`src/rtl/reg_file_pkg.sv`:
```
// Shared widths, index constants and types for the architectural integer register file.
package reg_file_pkg;

  localparam int unsigned WordW   = 32;
  localparam int unsigned RegIdxW = 5;
  localparam int unsigned NumRegs = 32;

  typedef logic [WordW-1:0]   word_t;
  typedef logic [RegIdxW-1:0] reg_idx_t;

  localparam reg_idx_t RegZero = '0;

endpackage

```
`src/rtl/reg_file_if.sv`:
```
// Writeback commit port, decode read ports and stall for reg_file.
// Optional debug read port is present when REGFILE_DBG_EN is defined.
interface reg_file_if;
  import reg_file_pkg::*;

  logic     wr_en;
  reg_idx_t wr_reg;
  word_t    wr_data;
  logic     stall;
  reg_idx_t rs1;
  reg_idx_t rs2;
  word_t    rs1_data;
  word_t    rs2_data;
`ifdef REGFILE_DBG_EN
  reg_idx_t dbg_reg;
  word_t    dbg_data;
`endif

  modport master (
    output wr_en, wr_reg, wr_data, stall, rs1, rs2,
    input  rs1_data, rs2_data
`ifdef REGFILE_DBG_EN
    , output dbg_reg
    , input  dbg_data
`endif
  );

  modport slave (
    input  wr_en, wr_reg, wr_data, stall, rs1, rs2,
    output rs1_data, rs2_data
`ifdef REGFILE_DBG_EN
    , input  dbg_reg
    , output dbg_data
`endif
  );

endinterface

```
`src/rtl/reg_file.sv`:
```
// Architectural register file: one write port, two registered read ports with bypass and
// stall hold; x0 reads zero. REGFILE_DBG_EN adds a combinational debug read port.
module reg_file
  import reg_file_pkg::*;
#(
  parameter int unsigned Regs   = NumRegs,
  parameter bit          Bypass = 1'b1
) (
  input logic       clk,
  input logic       clr,
  reg_file_if.slave rf
);

  word_t    regs_q [Regs];
  word_t    regs_d [Regs];
  reg_idx_t rs1_idx_q, rs1_idx_d;
  reg_idx_t rs2_idx_q, rs2_idx_d;
  word_t    rs1_data_q, rs1_data_d;
  word_t    rs2_data_q, rs2_data_d;
  word_t    rs1_arr, rs2_arr;
  logic     wr_ok;

  function automatic logic in_range(input reg_idx_t idx);
    return 32'(idx) < Regs;
  endfunction

  // Shared by both read ports. While stalled the held operand still tracks commits to
  // its latched index so decode never consumes stale data.
  function automatic word_t port_next(input logic     stall,
                                      input reg_idx_t rs,
                                      input reg_idx_t idx_q,
                                      input word_t    data_q,
                                      input word_t    arr_val,
                                      input logic     wr_hit,
                                      input reg_idx_t wr_reg,
                                      input word_t    wr_data);
    word_t nxt;
    nxt = data_q;
    if (stall) begin
      if (wr_hit && wr_reg == idx_q) nxt = wr_data;
    end else if (rs == RegZero || !in_range(rs)) begin
      nxt = '0;
    end else if (Bypass && wr_hit && wr_reg == rs) begin
      nxt = wr_data;
    end else begin
      nxt = arr_val;
    end
    return nxt;
  endfunction

  assign wr_ok   = rf.wr_en && (rf.wr_reg != RegZero) && in_range(rf.wr_reg);
  assign rs1_arr = in_range(rf.rs1) ? regs_q[rf.rs1] : '0;
  assign rs2_arr = in_range(rf.rs2) ? regs_q[rf.rs2] : '0;

  always_comb begin
    regs_d = regs_q;
    if (wr_ok) regs_d[rf.wr_reg] = rf.wr_data;

    rs1_idx_d  = rf.stall ? rs1_idx_q : rf.rs1;
    rs2_idx_d  = rf.stall ? rs2_idx_q : rf.rs2;
    rs1_data_d = port_next(rf.stall, rf.rs1, rs1_idx_q, rs1_data_q, rs1_arr,
                           wr_ok, rf.wr_reg, rf.wr_data);
    rs2_data_d = port_next(rf.stall, rf.rs2, rs2_idx_q, rs2_data_q, rs2_arr,
                           wr_ok, rf.wr_reg, rf.wr_data);
  end

  always_ff @(posedge clk or posedge clr) begin
    if (clr) begin
      for (int i = 0; i < int'(Regs); i++) regs_q[i] <= '0;
      rs1_idx_q  <= RegZero;
      rs2_idx_q  <= RegZero;
      rs1_data_q <= '0;
      rs2_data_q <= '0;
    end else begin
      regs_q     <= regs_d;
      rs1_idx_q  <= rs1_idx_d;
      rs2_idx_q  <= rs2_idx_d;
      rs1_data_q <= rs1_data_d;
      rs2_data_q <= rs2_data_d;
    end
  end

  assign rf.rs1_data = rs1_data_q;
  assign rf.rs2_data = rs2_data_q;

`ifdef REGFILE_DBG_EN
  assign rf.dbg_data = (rf.dbg_reg == RegZero || !in_range(rf.dbg_reg)) ? '0
                                                                         : regs_q[rf.dbg_reg];
`endif

endmodule

```
`src/flat_wrapper.sv`:
```
// flat-port wrapper written by rule: the top's interface ports become plain ports
module reg_file_flat import reg_file_pkg::*;
#(
  parameter int unsigned Regs   = NumRegs,
  parameter bit          Bypass = 1'b1
)
  (clk, clr, rf_wr_en, rf_wr_reg, rf_wr_data, rf_stall, rf_rs1, rf_rs2, rf_rs1_data, rf_rs2_data);
  reg_file_if rf_i ();
  input logic clk;
  input logic clr;
  input wire logic [$bits(rf_i.wr_en)-1:0] rf_wr_en;
  input wire logic [$bits(rf_i.wr_reg)-1:0] rf_wr_reg;
  input wire logic [$bits(rf_i.wr_data)-1:0] rf_wr_data;
  input wire logic [$bits(rf_i.stall)-1:0] rf_stall;
  input wire logic [$bits(rf_i.rs1)-1:0] rf_rs1;
  input wire logic [$bits(rf_i.rs2)-1:0] rf_rs2;
  output wire logic [$bits(rf_i.rs1_data)-1:0] rf_rs1_data;
  output wire logic [$bits(rf_i.rs2_data)-1:0] rf_rs2_data;
  assign rf_i.wr_en = rf_wr_en;
  assign rf_i.wr_reg = rf_wr_reg;
  assign rf_i.wr_data = rf_wr_data;
  assign rf_i.stall = rf_stall;
  assign rf_i.rs1 = rf_rs1;
  assign rf_i.rs2 = rf_rs2;
  assign rf_rs1_data = rf_i.rs1_data;
  assign rf_rs2_data = rf_i.rs2_data;
  reg_file #(.Regs(Regs), .Bypass(Bypass)) u_core (.clk(clk), .clr(clr), .rf(rf_i));
endmodule
```
`config.mk`:
```
export PLATFORM = ihp-sg13g2
export DESIGN_NAME = reg_file_flat
export DESIGN_NICKNAME = d
export VERILOG_FILES = /design/src/rtl/reg_file_pkg.sv /design/src/rtl/reg_file_if.sv /design/src/rtl/reg_file.sv /design/src/flat_wrapper.sv
export SDC_FILE = /design/constraint.sdc
export NUM_CORES = 2
export LEC_CHECK = 0
export ABC_AREA = 1
export ABC_CLOCK_PERIOD_IN_PS = 22000
export BUFFER_PORTS_ARGS = -buffer_cell sg13g2_buf_2
export CORE_MARGIN = 25
export CORE_UTILIZATION = 58
export CTS_CLUSTER_DIAMETER = 150
export CTS_CLUSTER_SIZE = 5
export DETAILED_ROUTE_END_ITERATION = 10
export PLACE_DENSITY = 0.81
export SYNTH_ARGS = -nofsm -noshare
export SYNTH_HDL_FRONTEND = slang
export SYNTH_SLANG_ARGS = --single-unit
```
`constraint.sdc`:
```
create_clock -name clk -period 22 [get_ports clk]
set_input_delay 1.1 -clock clk [delete_from_list [all_inputs] [get_ports clk]]
set_output_delay 1.1 -clock clk [all_outputs]
set_load 0.05 [all_outputs]
```
==> flow_summary.yaml <==
placed_design:
  dp_hpwl_um: 257000
  numPlacedInstances: 8856
  globalplace.congestion: 0.560
  portBuffers: 114
synthesis:
  yosysMostFrequentCell: "nand2_1"
  synthFlopType: "dfrbpq_1"
  ys_top_cells_by_area: "dfrbpq_1 (44%), nand2_1 (12%), o21ai_1 (11%)"
  synthXorXnorAreaFrac: 0.00246
  ys_types: 31
  yosysTopAreaCell: "dfrbpq_1"
  syn_area_per_cell_sq_um: 14.1
  synth_comb_area_leader: "simple AND/OR/NAND/NOR gates"
  synth_seq_cells: 1066
  synth_simple_gate_area_frac: 0.223
  syn-instance-count: 8353
  synth_common_cells: "nand2_1 (1988), o21ai_1 (1485), dfrbpq_1 (1066), a21oi_1 (829), inv_1 (642)"
  syn-num-nets: 8404
  yosys_warnings: 1
  synth_compound_area_frac: 0.195
  synthMuxAreaShare: 0.000154
  synth_area_sq_um: 118000
  ys_seq_area_frac: 0.442
  synth.top_cell.area_share: 0.442
sta:
  fin_crit_sh: 0.180
  drv_slew: 0
  skew_ns: 0.0135
  rsz0062_at_grt: "false"
  period_needed_ns: 3.97
  setup_viol: 0
  tns_ns: 0
  fin_hold_ws_ns: 0.284
  fmax_ghz: 0.252
  worst_slew_pin_slew_ns: 0.842
  slew_headroom: 0.664
  hold_viol: 0
  drv_fanout: 1
detailed_routing:
  drtPass1Iterations: 6
  avgViaCountPerCell: 7.44
  wl_per_cell_um: 37.5
  wl_metal3_um: 146000
  wl_um: 342000
  metal2_length_um: 137000
  via_count: 67934
  drt_iter0_drc: 8076
  dr_wl_metal4_um: 56700
  final_antenna_net_count: 0
  drc: 0
global_route:
  gr-usage-all-layers: 0.170
  antenna_found_initial: 2
  grt_pass1_wl_um: 495000
  grt_max_degree: 17
  grt_pass1_vias: 61769
  grt_overflow: 0
worst_setup_path:
  crit_required_ns: 22.32
  worstSetupEndpointType: "register"
  ff2ff_path_depth: 10
  r2r_start: "u_core.rs2_idx_q[2]"
  regToRegSetupSlack_ns: 20.10
  cp-start-kind: "input pin"
  critPathKind: "in2reg"
  critPathArrivalTime_ns: 4.28
  r2r_end: "u_core.rf.rs2_data[2]"
  critical_path.max_fanout: 8
clock_tree:
  cts_root_buf: "buf_16"
  cts_buffer_depth: 4
  cts_inserted_buffers: 263
  postCtsSetupBuffers: 0
  cts_hold_buf: 0
  clk_latency_ns: 0.44
  cts_htree_levels: 5
  cts_resized: 0
  cts_tree: "done"
  numClockSinks: 1066
  path_clk_slew_ns: 0.02
floorplan:
  die_h_um: 501
  core_area_sq_um: 203000
  nWellTaps: 0
  die_w_um: 501
  num_rows: 119
  io-pin-count: 115
  initial_core_util: 0.583
  dieArea_sq_um: 251000
final_layout:
  fin_nets: 9172
  utilization: 0.630
  n_antenna_cell: 0
  syn_to_final_growth_pct: 8.02
  drive_gt1_frac: 0.0635
  stdcell_count: 9131
run_status:
  status: "complete, but fails checks"
  violations: "max-fanout violations"
hold_path:
  worstHoldEndpoint: "u_core.regs_q[119]"
  worstHoldStart: "u_core.regs_q[119]"
  hp-class: "reg2reg"
  hold_depth: 2
flow_run:
  cap_violations: 0
power_and_ir_drop:
  finalPower_uw: 6610
  vdd_drop_max_mv: 3.68
  p_per_area_nw_per_um2: 51.8
  cellLeakagePower_uw: 5.63
## layout make-up
class,count,area (sq um)
clock buffers,274,12400
clock inverters,1,5.44
fillers,9838,75100
inverters,661,3710
multi-input cells,5829,49700
flip-flops and latches,1066,52200
repair buffers,1300,9640
## power breakdown
part / switching, uW / internal (uW) / total [uW]
combinational: 523 / 263 / 786
clock: 747 / 1800 / 2550
sequential: 168 / 3100 / 3270
## worst max-delay path by stage
stage | endpoint | cells past startpoint | from
after CTS | u_core.rf.rs1_data[16] | 20 | rf_rs1[2]
after detailed placement | u_core.rf.rs1_data[26] | 21 | rf_rs1[2]
after global routing | u_core.rf.rs1_data[16] | 20 | rf_rs1[2]
final | u_core.rf.rs1_data[16] | 20 | rf_rs1[2]
after global placement | u_core.rf.rs1_data[26] | 21 | rf_rs1[2]
after floorplan | u_core.regs_q[0] | 1 | clr
## layer usage
metal   global-route usage  part of all wire  up-vias
Metal4              0.0463              0.17      310
Metal3               0.263              0.43     6227
Metal1                   -                 -    29845
Metal2               0.387              0.40    31552
Metal5            0.000900            0.0072        -
## worst max-delay path: stages
cell and delay, ns:
buf_2 0.17, buf_1 0.22, buf_1 0.22, buf_1 0.21
buf_1 0.26, buf_1 0.21, buf_1 0.18, buf_1 0.17
buf_1 0.20, buf_1 0.21, buf_1 0.25, buf_1 0.21
a21oi_1 0.10, o21ai_1 0.06, a21oi_1 0.10, nand2b_1 0.12
nand2_1 0.06, nand3_1 0.10, nand2_1 0.06, a21oi_1 0.05
## cells in the final DEF (no fill, tap or decap), drive strengths merged, types with 33 or more instances in the layout
cell type	synthesis	final
nand2	2076	2076
nor2	344	344
o21ai	1485	1485
buf	797	1574
inv	661	662
dfrbpq	1066	1066
a21oi	878	878
nand3	630	630
nor2b	33	33
nand2b	152	152
nor3	61	61
a22oi	122	122
## through the flow
step	setup slack (ns)	cell area, sq um
finish	18.03	128000
global placement	17.90	115000
CTS	18.27	128000
global route	17.97	128000
floorplan	2.85	118000
detailed placement	17.81	115000
## sequential cells by signal (all words and copies together), names as in the netlist
| register | count |
|---|---|
| u_core.rf.rs2_data | 32 |
| u_core.rs1_idx_q | 5 |
| u_core.rs2_idx_q | 5 |
| u_core.regs_q | 992 |
| u_core.rf.rs1_data | 32 |
## cells by family (layout without fill, tap and decap cells)
logic type      Yosys count  after routing
buf+inv                1458           2236
mux                       1              1
xor+xnor                 20             20
flops                  1066           1066
compound gates         2487           2487
simple gates           3321           3321
No activity file was read; power rests on OpenSTA's default activity.
